--- config.mk ---
export PLATFORM = asap7
export DESIGN_NAME = mem_arbiter
export DESIGN_NICKNAME = d
export VERILOG_FILES = /design/src/rtl/mem_arbiter.sv
export SDC_FILE = /design/constraint.sdc
export NUM_CORES = 1
export LEC_CHECK = 0
export BUFFER_PORTS_ARGS = -buffer_cell BUFx2_ASAP7_75t_R
export CAP_MARGIN = 20
export CORE_MARGIN = 2
export CORE_UTILIZATION = 48
export CORNER = TC
export CTS_BUF_LIST = BUFx16f_ASAP7_75t_R
export DETAILED_ROUTE_END_ITERATION = 8
export MAX_ROUTING_LAYER = M5
export PLACE_DENSITY = 0.8
export RECOVER_POWER = 100
export SLEW_MARGIN = 15
export SYNTH_ARGS = -nofsm -noshare
export SYNTH_HDL_FRONTEND = slang
export SYNTH_SLANG_ARGS = --single-unit
export TNS_END_PERCENT = 50
--- constraint.sdc ---
# times in ps, capacitances in fF
create_clock -name clk -period 270 [get_ports clk]
set_clock_uncertainty 20 [all_clocks]
set_input_delay 13.5 -clock clk [delete_from_list [all_inputs] [get_ports clk]]
set_output_delay 13.5 -clock clk [all_outputs]
set_load 2 [all_outputs]
--- src/rtl/mem_arbiter.sv ---
// mem_arbiter: shares one single-port synchronous RAM between the CPU command
// bus and the debug/loader req/ack port. Registered fixed-priority arbiter
// (CPU first) with a streak limit so a pending loader request is never starved.
//
// Handshakes:
//   CPU    - cpu_cmd (01 READ, 10 WRITE; 00/11 idle) is sampled only at the
//            grant edge; cpu_ready pulses for one cycle when the access is done.
//   Loader - dbg_req is held until dbg_ack; dbg_ack pulses for one cycle.
//   A command still present during its own completion (DONE) cycle is treated
//   as a new CPU command, while a still-high dbg_req in its DONE cycle is the
//   request being acknowledged and is not re-served.
//
// Optional build macro: MEM_ARB_STATS_EN adds cpu_grant_cnt / dbg_grant_cnt.
// fsm_state exposes the FSM state (0 IDLE, 1 ACC, 2 DONE).
module mem_arbiter #(
  parameter int ADDR_W     = 9,
  parameter int DATA_W     = 16,
  parameter int MAX_STREAK = 4
) (
  input  logic              clk,
  input  logic              reset_n,
  input  logic [1:0]        cpu_cmd,
  input  logic [ADDR_W-1:0] cpu_addr,
  input  logic [DATA_W-1:0] cpu_wdata,
  output logic [DATA_W-1:0] cpu_rdata,
  output logic              cpu_ready,
  input  logic              dbg_req,
  input  logic              dbg_we,
  input  logic [ADDR_W-1:0] dbg_addr,
  input  logic [DATA_W-1:0] dbg_wdata,
  output logic [DATA_W-1:0] dbg_rdata,
  output logic              dbg_ack,
  output logic [ADDR_W-1:0] ram_addr,
  output logic              ram_we,
  output logic [DATA_W-1:0] ram_wdata,
  input  logic [DATA_W-1:0] ram_rdata,
  output logic [1:0]        fsm_state
`ifdef MEM_ARB_STATS_EN
  ,
  output logic [15:0]       cpu_grant_cnt,
  output logic [15:0]       dbg_grant_cnt
`endif
);

  typedef enum logic [1:0] {
    S_IDLE = 2'd0,
    S_ACC  = 2'd1,
    S_DONE = 2'd2
  } state_t;

  localparam int              SW         = $clog2(MAX_STREAK + 1);
  localparam logic [SW-1:0]   STREAK_MAX = SW'(MAX_STREAK);
  localparam logic            OWN_CPU    = 1'b0;
  localparam logic            OWN_DBG    = 1'b1;

  state_t              state_q, state_d;
  logic                owner_q;
  logic                we_q;
  logic [ADDR_W-1:0]   addr_q;
  logic [DATA_W-1:0]   wdata_q;
  logic [SW-1:0]       streak_q;
  logic [DATA_W-1:0]   cpu_hold_q;
  logic [DATA_W-1:0]   dbg_hold_q;
  logic                cpu_cand, dbg_cand;
  logic                grant_cpu, grant_dbg;
  logic                in_done;

  // State register.
  always_ff @(posedge clk or negedge reset_n) begin
    if (!reset_n) state_q <= S_IDLE;
    else          state_q <= state_d;
  end

  // Arbitration and next state; arbitration happens only in IDLE and DONE.
  always_comb begin
    cpu_cand  = 1'b0;
    dbg_cand  = 1'b0;
    grant_cpu = 1'b0;
    grant_dbg = 1'b0;
    state_d   = state_q;
    case (state_q)
      S_IDLE, S_DONE: begin
        cpu_cand  = (cpu_cmd == 2'b01) || (cpu_cmd == 2'b10);
        dbg_cand  = dbg_req && !((state_q == S_DONE) && (owner_q == OWN_DBG));
        grant_dbg = dbg_cand && (!cpu_cand || (streak_q == STREAK_MAX));
        grant_cpu = cpu_cand && !grant_dbg;
        state_d   = (grant_cpu || grant_dbg) ? S_ACC : S_IDLE;
      end
      S_ACC:   state_d = S_DONE;
      default: state_d = S_IDLE;
    endcase
  end

  // Latch the winning request and update the CPU streak on each grant edge.
  always_ff @(posedge clk or negedge reset_n) begin
    if (!reset_n) begin
      owner_q  <= OWN_CPU;
      we_q     <= 1'b0;
      addr_q   <= '0;
      wdata_q  <= '0;
      streak_q <= '0;
    end else if (grant_cpu) begin
      owner_q  <= OWN_CPU;
      we_q     <= (cpu_cmd == 2'b10);
      addr_q   <= cpu_addr;
      wdata_q  <= cpu_wdata;
      if (streak_q != STREAK_MAX) streak_q <= streak_q + SW'(1);
    end else if (grant_dbg) begin
      owner_q  <= OWN_DBG;
      we_q     <= dbg_we;
      addr_q   <= dbg_addr;
      wdata_q  <= dbg_wdata;
      streak_q <= '0;
    end
  end

  // Capture read data into the owner's hold register at the end of DONE.
  always_ff @(posedge clk or negedge reset_n) begin
    if (!reset_n) begin
      cpu_hold_q <= '0;
      dbg_hold_q <= '0;
    end else if (in_done && !we_q) begin
      if (owner_q == OWN_CPU) cpu_hold_q <= ram_rdata;
      else                    dbg_hold_q <= ram_rdata;
    end
  end

`ifdef MEM_ARB_STATS_EN
  // Per-requester grant counters, wrapping at 16 bits.
  always_ff @(posedge clk or negedge reset_n) begin
    if (!reset_n) begin
      cpu_grant_cnt <= '0;
      dbg_grant_cnt <= '0;
    end else begin
      if (grant_cpu) cpu_grant_cnt <= cpu_grant_cnt + 16'd1;
      if (grant_dbg) dbg_grant_cnt <= dbg_grant_cnt + 16'd1;
    end
  end
`endif

  // RAM side: address/data always show the latched access; write only in ACC.
  assign in_done   = (state_q == S_DONE);
  assign ram_addr  = addr_q;
  assign ram_wdata = wdata_q;
  assign ram_we    = (state_q == S_ACC) && we_q;

  // Requester side: completion pulses and read data (live in DONE, then held).
  assign cpu_ready = in_done && (owner_q == OWN_CPU);
  assign dbg_ack   = in_done && (owner_q == OWN_DBG);
  assign cpu_rdata = (cpu_ready && !we_q) ? ram_rdata : cpu_hold_q;
  assign dbg_rdata = (dbg_ack && !we_q) ? ram_rdata : dbg_hold_q;
  assign fsm_state = state_q;

endmodule
==> results of run 1 <==
-- cells in the mapped netlist (all sizes together) --
library cell  instances
OR4                   2
OR3                  54
TIEHI                 1
INV                  38
OA21                 19
AO21                 44
NOR2                 16
DFFASRHQN            64
OA31                 26
XNOR2                 1
AOI21                 2
AND3                  4
OA211                29
NAND2                16
BUF                  43
OR5                  27
AND4                  3
XOR2                  1
AND2                  2
-- flip-flops by register name, summed over array words and instances (netlist names) --
name / count
ram_addr: 9
owner_q: 1
cpu_hold_q: 16
streak_q: 3
we_q: 1
dbg_hold_q: 16
ram_wdata: 16
fsm_state: 2
-- area by class of cell --
class / count / area share, %
flip-flops and latches: 64 / 29.7
repair buffers: 220 / 22.9
repair inverters: 2 / 0.232
inverters: 38 / 2.32
tie cells: 64 / 3.43
well taps: 80 / 2.86
clock buffers: 9 / 3.54
multi-input cells: 246 / 33.9
clock inverters: 7 / 1.07
-- through the flow --
step	setup TNS [ps]	util (%)	hold WS, ps	std cells	power, mW
after floorplan	-21.9	-	-27.7	455	1.25
after global placement	-358	60.0	15.2	647	1.46
after detailed placement	-479	60.0	15.6	647	1.47
after CTS	-1683	68.2	3.46	721	2.00
after global routing	-2839	69.3	6.80	730	2.12
final	-2322	69.3	8.09	730	2.06
-- path summary, 6_finish.rpt --
| check | from | to | slack, ps |
|---|---|---|---|
| hold reg to reg | dbg_hold_q[6] | dbg_hold_q[6] | 48 |
| hold / removal | ram_rdata[4] | cpu_hold_q[4] | 8 |
| min in group asynchronous | reset_n | cpu_hold_q[9] | 16 |
| max in group asynchronous | reset_n | cpu_hold_q[1] | 150 |
| setup reg to reg | fsm_state[1] | ram_wdata[1] | -39 |
| setup / recovery | fsm_state[1] | cpu_rdata[8] | -48 |
-- layout by cell type (no fill, tap or decap), drive strengths merged --
master and n:
CKINVDC 1, TIEHI 64, OR4 2, XOR2 1, BUF 229, AND4 3, NOR2 16, XNOR2 1
OA211 29, AO21 44, AND3 4, OA31 26, INV 46, NAND2 16, OA21 19, OR3 54
AND2 2, OR5 27, AOI21 2, DFFASRHQN 64
-- worst reg2reg max path: cells and delay by family (launching register included) --
kind,cells,stage delay (ps)
AND/OR/NAND/NOR,1,46
flip-flops,1,61
buffers and inverters,5,106
AO/OA/AOI/OAI,2,58
-- power breakdown --
group	total, mW	internal (mW)	switching (mW)
clock	0.392	0.243	0.149
sequential	0.548	0.482	0.0651
combinational	1.12	0.574	0.545
total	2.06	1.30	0.759
-- kinds of logic after synthesis --
group	Yosys count	synth area share (%)
DFF	64	42.1
and+or+nand+nor	124	20.4
xor gates and xnor gates	2	0.581
AOI/OAI and AO/OA	120	26.2
other	1	0.0758
buffers and inverters	81	10.7
-- metal layers --
layer | vias to the layer above | GRT usage (%) | wire [µm]
M7 | - | - | 0
M6 | 0 | - | 0
M5 | 0 | 3.38 | 94
M4 | 94 | 3.19 | 214
M3 | 480 | 18.2 | 878
M2 | 2851 | 18.9 | 558
M1 | 1862 | - | -
-- timing repair --
item	4_1_cts	5_1_grt
setup endpoints to repair	77	62
setup buffers	18	9
gates resized for setup	51	14
pin swaps	12	13
hold endpoints to repair	56	0
hold buffers	35	0
gates cloned	5	0
==> results by stage, run 1 <==
Floorplanning:
- The die outline area is 224 µm².
- The vertical extent of the die is 15.0 µm.
- The number of rows created at floorplan is 40.
- The initial utilization of the core area, before any placement, comes to 49.0%.
- The overall die width is 15.0 µm.
- The standard cell core area is 118 µm².
- The top-level I/O count is about 130.

Status:
- The run finished, with violations left.
- The checks that failed: setup timing.

Final layout:
- The sequential cell area is 24.3 µm².
- Cells with a size suffix above 1 make up 50.9% of the layout.
- The diode insertion count for antenna repair is 0.
- Counting the fill cells in the layout gives between 500 and 600.
- The number of nets at the end of the flow is 717.
- The layout overhead on the synthesized area is 41.6%.
- The finished cells cover 81.6 µm².
- The multi-input combinational cells in the finished layout cover a total of 27.7 µm².

Clocking:
- In this run the clock root is driven by a BUFx16f.
- Counting along the longest clock path gives a buffer depth of 2.
- The total number of H-tree levels is 3.
- The clock-pin transition on the worst setup and hold timing paths is between 10 and 15 ps.
- TritonCTS built the clock tree.
- The clock latency on the worst-skew pair is between 40 and 50 ps.
- In this run, CTS created clock tree buffers numbering 9.
- The clock net in this run drives a total of 64 sinks.

Drt:
- The first routing iteration left ~240 violations.
- Wires add up to 1750 µm.
- In this run the remaining antenna-violating nets after routing total 0.
- The mean routed wirelength per cell is 2.39 µm.
- After detailed routing, the number of vias per cell comes to between 7 and 8.
- In the routed design, unresolved DRC markers number 0.
- The first-pass detailed-route iteration total is 4.
- The detailed-route via count is between 5000 and 6000.

Pwr:
- IR analysis of the VDD net gives a maximum drop of 0.0154 V.
- The analysis attributes to cell leakage a power of ~63 nW.
- Dividing total power by cell area gives a power density of about 25000 mW/mm².

Worst setup path:
- The setup path with the least slack is of type register to output pin.
- Data on the critical path arrives at its endpoint at 284 ps.
- The family with the most delay on the worst path is buffers and inverters.
- The most prevalent standard cell on the critical path is BUFx3.
- Measured in cells, the most critical reg-to-reg path has a length of 8.
- The slowest cell on the critical path is DFFASRHQNx1.
- The biggest cell delay along the critical path is 61 ps.
- Counting buffers and inverters, the worst setup path is 7 cells deep.
- The worst setup path is captured at an output pin.
- The signal on the critical path passes through BUFx3 > INVx2 > AND4x2 > BUFx6f > NOR2x1 > AO21x1 > BUFx3.
- Data on the critical path is required at its endpoint by 237 ps.
- The worst setup path is launched from a register.
- Along the worst path, the maximum fanout reaches 6.
- Together, buffers and inverters on the worst path number 4.

Synthesis:
- After synthesis, the cell types taking the most area are DFFASRHQNx1 (42%), OA31x2 (9.9%), OR3x1 (8.2%).
- The biggest area contributor in the post-synthesis netlist is DFFASRHQNx1.
- The number of distinct library cell variants in the gate-level netlist after synthesis is 27.
- Summed over its instances, the top area cell type makes up a little over two fifths of the synthesized netlist area.
- The gate count after technology mapping is ~390.
- The mapped netlist covers slightly below 60 µm².
- The synthesized area per cell is 0.147 µm².
- The share of synthesized area occupied by flip-flops and latches is 42.1%.
- The count of synthesis-stage warnings from yosys is 1.
- Counting flops and latches in the post-synthesis netlist gives 64.

Worst hold path:
- The path class of the tightest hold or removal check is input port to register.
- The depth of the worst hold-timing path is 4.

STA:
- The clock period minus worst slack is around 320 ps.
- The actual transition at the worst max-transition pin is around 190 ps.
- The final-report max-slew violation count was 0.
- The final-report hold violation count came to 0.
- Setup slack on the critical path of the routed design comes to -48.0 ps.
- Timing would allow up to around 3100 MHz.
- Setup repair after global routing could not meet its margin everywhere.
- The normalized max-slew margin is 40.7%.
- Setup violations remaining at the end of the flow were counted as 67.
- The final clock period utilization by the worst path is 118%.

Placement:
- The HPWL reported at the end of detailed placement is 1110 µm.
- The global placement routability congestion is approximately 0.64.
- The cell area after placement is 70.7 µm².
- The setup slack at placement is -14.8 ps.
- The number of I/O port buffers is 133.

Global route:
- In the global route stage, overall resource usage came out at 11.7%.
- The wire length of the first global-routing pass is around 2600 µm.
- The maximum number of pins on one net before global-route repair is 52.
- Global routing finished with a remaining overflow of 0.
- The via count of the first global-routing pass is 4809.

Run:
- The number of max-capacitance violations reported is 0.
Power figures use the tool's default switching activity.
==> run 2, diff against run 1 <==
--- a/constraint.sdc
+++ b/constraint.sdc
@@ -5,2 +5,2 @@
 set_output_delay 13.5 -clock clk [all_outputs]
-set_load 2 [all_outputs]
+set_load 5 [all_outputs]
==> results by stage, run 2 (synthesis results as in run 1) <==
Final layout:
- The proportion of layout cells with a drive suffix above 1 came to 51.2% (+0.23 points).
- The most common cell after layout, fill and taps aside is BUFx2.
- The summed area of non-filler cells in the final layout is 81.4 µm² (-0.36%).
- The area growth from synthesis to layout is 41.1%.
- The layout filler cell count is 538 (+0.94%).
- In the layout the commonest cells are BUFx2 (138), DFFASRHQNx1 (64), TIEHIx1 (64), OR3x1 (53), BUFx3 (44).
- The number of nets at the end of the flow is 716 (-0.14%).
- The diode insertion count for antenna repair is 0 (unchanged).

Global route:
- The maximum number of pins on one net before global-route repair came to 52 (unchanged).
- The aggregate global routing overflow came to 0 (unchanged).
- The via count of the first global-routing pass is 4714 (-2.0%).
- The wire length of the first global-routing pass is 2460 µm (-5.7%).
- The overall track demand over capacity in global routing is 11.0% (-0.69 points).

Floorplanning:
- The number of rows created at floorplan is 40 (unchanged).
- The standard cell core area came to 118 µm² (unchanged).
- The overall die width is 15.0 µm (unchanged).
- The top-level I/O count came to 134 (unchanged).
- The vertical extent of the die is 15.0 µm (unchanged).
- The die outline area is 224 µm² (unchanged).
- The starting density of the core is 49.0% (unchanged).

Drt:
- The number of DRC violations after detailed routing is 0 (unchanged).
- The mean routed wirelength per cell was 2.29 µm (-4.1%).
- The residual antenna-violating net count after detailed routing is 0 (unchanged).
- The first-iteration detailed-routing DRC count is 137 (-42%).
- The average via count per standard cell is 7.07 (-2.4%).
- The first-pass detailed-route iteration total is 4 (unchanged).
- The final wirelength is 1670 µm (-4.2%).
- The detailed-route via count is 5152 (-2.6%).

Worst setup path:
- The worst setup path is launched from a register.
- The worst setup path is captured at an output pin.
- The worst register-to-register path ends at ram_wdata[12].
- On the critical path, the stage with the largest delay is an instance of DFFASRHQNx1.
- Walking the worst path, the cells encountered are BUFx3 > INVx4 > OR4x1 > BUFx4 > OA21x2 > BUFx4f.
- The number of cells on the worst reg-to-reg path is 7 (-1).
- The critical path is of the register to output pin type.
- The maximum fanout along the worst path is 16 (+10).
- The data required time of the critical path is 237 ps (about the same).
- The biggest cell delay along the critical path is 59 ps (-2 ps).
- The arrival time of data at the critical path endpoint is 286 ps (+2 ps).
- The count of buffering cells on the critical path with inverters included was 4 (unchanged).
- The register-to-register path setup slack came to -35 ps (+4 ps).
- In this run the critical register-to-register path is launched from fsm_state[1].
- The family with the most delay on the worst path is buffers and inverters.

STA:
- The hold slack is 7.63 ps (-0.459 ps).
- The final-report max-slew violation count is 0 (unchanged).
- The normalized max-slew margin is 48.2% (+7.5 points).
- The worst setup margin is -49.8 ps (-1.86 ps).
- The final-report hold violation count came to 0 (unchanged).
- The final clock period utilization by the worst path is 118% (+0.69 points).
- The final-report setup violation count came to 69 (+3.0%).
- The actual transition at the worst max-transition pin is 166 ps (-24.0 ps).
- The clock period minus worst slack is 320 ps (+1.86 ps).
- Setup repair after global routing could not meet its margin everywhere.
- The maximum frequency from static timing analysis is 3130 MHz (-0.58%).

Worst hold path:
- The class of the most critical hold timing path is input port to register.
- The depth of the worst hold-timing path was 4 (unchanged).
- The worst hold path endpoint is cpu_hold_q[7].
- In this run the most critical hold path is launched from ram_rdata[7].

Placement:
- The setup slack at placement is -17.7 ps (-2.94 ps).
- The number of I/O port buffers is 133 (unchanged).
- The HPWL reported at the end of detailed placement is 1080 µm (-2.9%).
- The cell area after placement is 71.1 µm² (+0.64%).
- The global placement routability congestion is 0.641 (+0.61%).

Clocking:
- The number of CTS-inserted buffers is 9 (unchanged).
- The CTS tree is built.
- The clock tree root driver cell is BUFx16f.
- The number of clock sinks seen by CTS came to 64 (unchanged).
- The worst-case clock buffer depth came to 2 (unchanged).
- The clock-pin transition on the worst setup and hold timing paths is 11 ps (about the same).
- The total number of H-tree levels was 3 (unchanged).
- The clock latency on the worst-skew pair is 48 ps (about the same).

Status:
- The final reports fail on setup timing.
- The flow ran to the end, but the final reports show violations.

Pwr:
- The total power came to 2.21 mW (+7.3%).
- The worst IR drop on VDD is 0.0171 V (+11%).
- The static leakage power is 62.8 nW (-1.1%).
- The total power per unit cell area is 27200 mW/mm² (+7.7%).

Run:
- The number of max-capacitance violations reported is 0 (unchanged).
run 2: cell count changes in the layout (fill, tap and decap cells not counted), moves of 2 or more:
cell | previous run | this run
AO21x2 | 0 | 5
NOR2x2 | 9 | 7
BUFx6f | 25 | 17
NOR2x1 | 7 | 10
BUFx2 | 144 | 138
BUFx3 | 50 | 44
INVx2 | 1 | 3
INVx4 | 6 | 4
BUFx4f | 0 | 18
AO21x1 | 44 | 39
run 2: worst max-delay path by stage:
stage                             from            end  slack (ps)  cells after the start
after floorplan           fsm_state[0]  dbg_hold_q[1]          -9                      7
after CTS                 fsm_state[0]   dbg_rdata[2]         -43                      7
after global routing      fsm_state[0]   dbg_rdata[1]         -58                      6
after detailed placement       owner_q   ram_wdata[6]         -18                      5
after global placement         owner_q   ram_wdata[4]         -13                      5
final                     fsm_state[0]   dbg_rdata[1]         -50                      6
run 2: layout make-up:
type | instances | area [µm²] | area share, %
Clock inverter | 7 | 0.583 | 0.717
Timing Repair inverter | 1 | 0.0729 | 0.0896
Clock buffer | 9 | 2.89 | 3.55
Tap cell | 80 | 2.33 | 2.87
Multi-Input combinational cell | 247 | 27.7 | 34.1
Timing Repair Buffer | 219 | 18.8 | 23.1
Sequential cell | 64 | 24.3 | 29.8
Tie cell | 64 | 2.80 | 3.44
Inverter | 38 | 1.90 | 2.33
run 2: routing by layer:
| metal | GRT usage [%] | wire length, µm | vias up |
|---|---|---|---|
| M1 | - | - | 1860 |
| M2 | 17.2 | 532 | 2755 |
| M3 | 16.3 | 802 | 448 |
| M4 | 3.83 | 226 | 89 |
| M5 | 4.14 | 110 | 0 |
| M6 | - | 0 | 0 |
| M7 | - | 0 | - |
run 2: what timing repair did:
item / 4_1_cts / 5_1_grt
hold buffers: 35 / 0
endpoints found under the hold margin: 52 / 0
resized for setup: 71 / 12
setup buffers: 10 / 10
setup endpoints to repair: 62 / 69
pin swaps: 24 / 10
cloned: 3 / 3
run 2: power breakdown:
group / total (mW) / switching (mW) / internal (mW)
combinational: 1.29 / 0.703 / 0.582
clock: 0.377 / 0.138 / 0.240
sequential: 0.547 / 0.0648 / 0.483
run 2: worst reg2reg max path, delay by kind of cell, from the launching register on:
| family | cells | stage delay [ps] |
|---|---|---|
| buf+inv | 4 | 106 |
| compound gates | 3 | 98 |
| flops | 1 | 70 |
run 2: per-stage QoR:
| step | instances | utilization [%] | setup TNS (ps) |
|---|---|---|---|
| after floorplan | 455 | - | -111 |
| after global placement | 652 | 60.4 | -394 |
| after detailed placement | 652 | 60.4 | -571 |
| after CTS | 716 | 67.8 | -1717 |
| after global routing | 729 | 69.1 | -2660 |
| final | 729 | 69.1 | -2195 |
==> run 3, diff against run 2 <==
Settings changed: ABC_AREA set to 1, CORE_UTILIZATION 48 to 47, PLACE_DENSITY 0.8 to 0.81.
==> results by stage, run 3 <==
Status:
- The run finished, with violations left.
- The checks that failed: setup timing.

STA:
- The sum of negative setup slack was -1519 ps (+676 ps).
- The final-report hold violation count is 0 (unchanged).
- The final-report max-slew violation count is 0 (unchanged).
- The maximum frequency from static timing analysis was 3180 MHz (+1.8%).
- Setup repair after global routing could not meet its margin everywhere.
- The clock period minus worst slack is 314 ps (-5.77 ps).
- The final clock period utilization by the worst path is 116% (-2.1 points).
- The final-report setup violation count was 54 (-22%).
- The worst setup margin is -44.1 ps (+5.77 ps).
- The normalized max-slew margin is 42.0% (-6.1 points).
- The actual transition at the worst max-transition pin came to 186 ps (+19.6 ps).

Synthesis:
- The synthesized area per cell was 0.154 µm² (+4.7%).
- The total of flip-flops plus latches after synthesis is 64 (unchanged).
- The gate count after technology mapping was 317 (-19%).
- The compound-gate portion of the synthesized area is 22.3% (-3.9 points).
- In the synthesized netlist the dominant register cell turns out to be DFFASRHQNx1.
- Ranked by total cell area, the synthesized netlist is headed by DFFASRHQNx1 (50%), AOI21x1 (13%), NAND2x1 (11%).
- Among all cell types in the netlist, the one instantiated most often is DFFASRHQNx1.
- After synthesis, the largest family of logic cells by area is compound AO/OA/AOI/OAI gates.
- The fraction of registers with async set or reset after synthesis came to 100% (unchanged).
- The share of synthesized area occupied by flip-flops and latches is 49.7% (+7.6 points).
- The cell area after synthesis was 48.8 µm² (-15%).
- The synthesized-area fraction occupied by and/or/nand/nor cells is 19.5% (-0.94 points).
- The xor/xnor cell area share of the yosys netlist is 0.687% (+0.11 points).
- The count of synthesis-stage warnings from yosys is 1 (unchanged).
- The number of distinct library cell variants in the gate-level netlist after synthesis is 25 (-7.4%).
- Ranked by instance count, the synthesized netlist is headed by DFFASRHQNx1 (64), NAND2x1 (60), AOI21x1 (55).
- The top cell type's share of synthesized area is 49.7% (+7.6 points).
- The fraction of the mapped netlist area in adder cells is 0% (unchanged).
- Of all cell types, the one taking the most synthesized area is DFFASRHQNx1.

Worst setup path:
- The critical path depth is 8 (+2).
- Traced cell by cell, the critical path runs through INVx4 > NAND2x2 > NOR2x2 > NAND2x2 > BUFx6f > NAND2x2 > OA21x2 > BUFx6f.
- The biggest cell delay along the critical path is 71 ps (+12 ps).
- The family with the most delay on the worst path is flip-flops.
- The startpoint-to-endpoint class of the critical path is register to output pin.
- The register-to-register path setup slack is -15 ps (+20 ps).
- The maximum fanout along the worst path is 6 (-10).
- The number of cells on the worst reg-to-reg path is 8 (+1).
- STA classifies the critical path endpoint as an output pin.
- The startpoint kind of the worst setup timing path is a register.
- The most prevalent standard cell on the critical path is NAND2x2.
- The worst register-to-register path begins at fsm_state[1].
- The count of buffering cells on the critical path with inverters included came to 3 (-1).
- The arrival time of data at the critical path endpoint came to 281 ps (-6 ps).
- The data required time of the critical path is 237 ps (about the same).
- The end of the worst register-to-register path is ram_wdata[11].
- The slowest cell on the critical path is DFFASRHQNx1.

Floorplanning:
- The overall die width was 14.2 µm (-5.1%).
- The die outline area is 201 µm² (-10%).
- The standard cell core area came to 101 µm² (-14%).
- The top-level I/O count is 134 (unchanged).
- The vertical extent of the die is 14.2 µm (-5.1%).
- The number of rows created at floorplan was 37 (-7.5%).
- The starting density of the core is 48.4% (-0.54 points).

Worst hold path:
- The depth of the worst hold-timing path is 5 (+1).
- In this run the most critical hold path is launched from cpu_wdata[7].
- The min-delay analysis places its worst path in the category input port to register.
- The worst hold path endpoint is ram_wdata[7].

Final layout:
- The proportion of layout cells with a drive suffix above 1 is 56.7% (+5.5 points).
- The final core utilization is 81.9% (+13 points).
- The library cell used most frequently in the layout, excluding fill and tap cells, is BUFx2.
- The number of non-filler instances in the completed layout came to 769 (+5.5%).
- The layout overhead on the synthesized area is 69.1%.
- The diode insertion count for antenna repair is 0 (unchanged).
- The number of nets at the end of the flow was 762 (+6.4%).
- In the layout the commonest cells are BUFx2 (240), DFFASRHQNx1 (64), TIEHIx1 (64), AOI21x1 (55), NAND2x1 (45).
- The layout filler cell count was 428 (-20%).

Pwr:
- The static leakage power was 63.5 nW (+1.2%).
- The net switching power figure came to 0.898 mW (-0.89%).
- The proportion of total power due to net switching came to 40.6% (-0.40 points).
- The sequential share of power is 25.8% (+1.0 points).
- The combinational cell fraction of total power is 57.9% (-0.3 points).
- The internal power summed over all cells is 1.31 mW (+0.76%).
- The total power per unit cell area is 26800 mW/mm² (-1.4%).
- The relative contribution of the clock network to total power is 16.4% (-0.7 points).
- The worst IR drop on VDD was 0.0161 V (-5.8%).

Drt:
- The number of DRC violations after detailed routing was 0 (unchanged).
- The first-pass detailed-route iteration total is 4 (unchanged).
- The final wirelength is 1530 µm (-8.3%).
- The residual antenna-violating net count after detailed routing is 0 (unchanged).
- The detailed-route via count came to 4532 (-12%).
- The first-iteration detailed-routing DRC count came to 87 (-36%).
- The wire length the detailed router placed on M2 is 470 µm (-12%).
- The detailed-routed wire length on M4 is 223 µm (-1.3%).
- The wire length on M3 came to 753 µm (-6.1%).
- The mean routed wirelength per cell is 1.99 µm (-13%).
- The average via count per standard cell is 5.89 (-17%).

Clocking:
- The worst-case clock buffer depth came to 2 (unchanged).
- The number of CTS-inserted buffers was 9 (unchanged).
- The number of clock sinks seen by CTS is 64 (unchanged).
- The tree is rooted in a BUFx16f.
- The clock latency on the worst-skew pair is 47 ps (about the same).
- The CTS tree is built.
- The total number of H-tree levels is 3 (unchanged).
- The clock-pin transition on the worst setup and hold timing paths is 10 ps (about the same).

Placement:
- The HPWL reported at the end of detailed placement is 952 µm (-12%).
- The number of I/O port buffers is 133 (unchanged).
- The global placement routability congestion came to 0.594 (-7.2%).
- The total placed cells including tap cells came to 589 (-9.7%).

Global route:
- The aggregate global routing overflow came to 0 (unchanged).
- The via count of the first global-routing pass came to 4264 (-9.5%).
- The wire length of the first global-routing pass was 2210 µm (-10%).
- The overall track demand over capacity in global routing came to 11.5% (+0.52 points).
- The maximum number of pins on one net before global-route repair is 42 (-19%).

Run:
- The number of max-capacitance violations reported is 0 (unchanged).
## run 3: timing repair
action | 4_1_cts | 5_1_grt
cloned | 3 | 1
hold buffers | 125 | 14
resized for setup | 100 | 21
setup buffers | 6 | 15
pin swaps | 3 | 7
setup endpoints to repair | 32 | 61
hold endpoints to repair | 81 | 7
## run 3: routing by layer
layer / up-vias / part of all wire (%) / GRT usage (%)
M7: - / 0 / -
M6: 0 / 0 / -
M5: 0 / 5.6 / 3.33
M4: 68 / 15 / 5.06
M3: 396 / 49 / 17.8
M2: 2385 / 31 / 17.1
M1: 1683 / - / -
## run 3: logic make-up (layout without fill, tap and decap cells)
logic type / after synthesis / count (layout)
buffers and inverters: 51 / 366
other: 1 / 64
XOR/XNOR: 2 / 2
AO/OA/AOI/OAI: 97 / 97
flip-flops: 64 / 64
AND/OR/NAND/NOR: 102 / 102
## run 3: cell type report
class                      instances  area [µm²]  area share, %
sequential                        64        24.3           29.4
clock buffer                       9        2.89           3.50
timing repair buffer             315        26.8           32.4
inverter                          35        1.66           2.01
clock inverter                     7       0.408          0.494
tap                               74        2.16           2.61
tie                               64        2.80           3.39
multi-input combinational        201        21.7           26.2
## run 3: worst max path at each step
stage                             from             to  slack, ps
final                     fsm_state[1]   dbg_rdata[4]        -44
after CTS                 fsm_state[1]   dbg_rdata[7]        -42
after detailed placement  fsm_state[0]  ram_wdata[15]          4
after global placement    fsm_state[0]    ram_addr[8]          5
after global routing      fsm_state[1]   dbg_rdata[4]        -52
after floorplan           fsm_state[1]  dbg_hold_q[1]        -18
## run 3: worst reg2reg max path, stage delays in order, from the launching register on
cell,delay (ps)
DFFASRHQNx1,69
INVx4,13
NAND2x2,20
BUFx3,23
OAI21x1,13
AOI21x1,17
BUFx10,30
NOR2x1,43
AOI21x1,16
## run 3: power groups by stage
stage / registers, mW / clock network [mW] / logic, mW
floorplan: 0.557 / 0 / 0.753
global placement: 0.558 / 0 / 0.991
detailed placement: 0.559 / 0 / 1.00
CTS: 0.556 / 0.364 / 1.19
global route: 0.577 / 0.373 / 1.33
finish: 0.570 / 0.362 / 1.28
## run 3: through the flow
stage	hold slack, ps	power, mW	setup WS [ps]	cell area [µm²]
floorplan	-27.7	1.31	-17.6	51.9
global placement	13.8	1.55	5.31	63.6
detailed placement	13.9	1.56	3.59	63.6
CTS	-28.2	2.11	-41.9	79.2
global route	3.02	2.28	-51.6	82.6
finish	3.99	2.21	-44.1	82.6
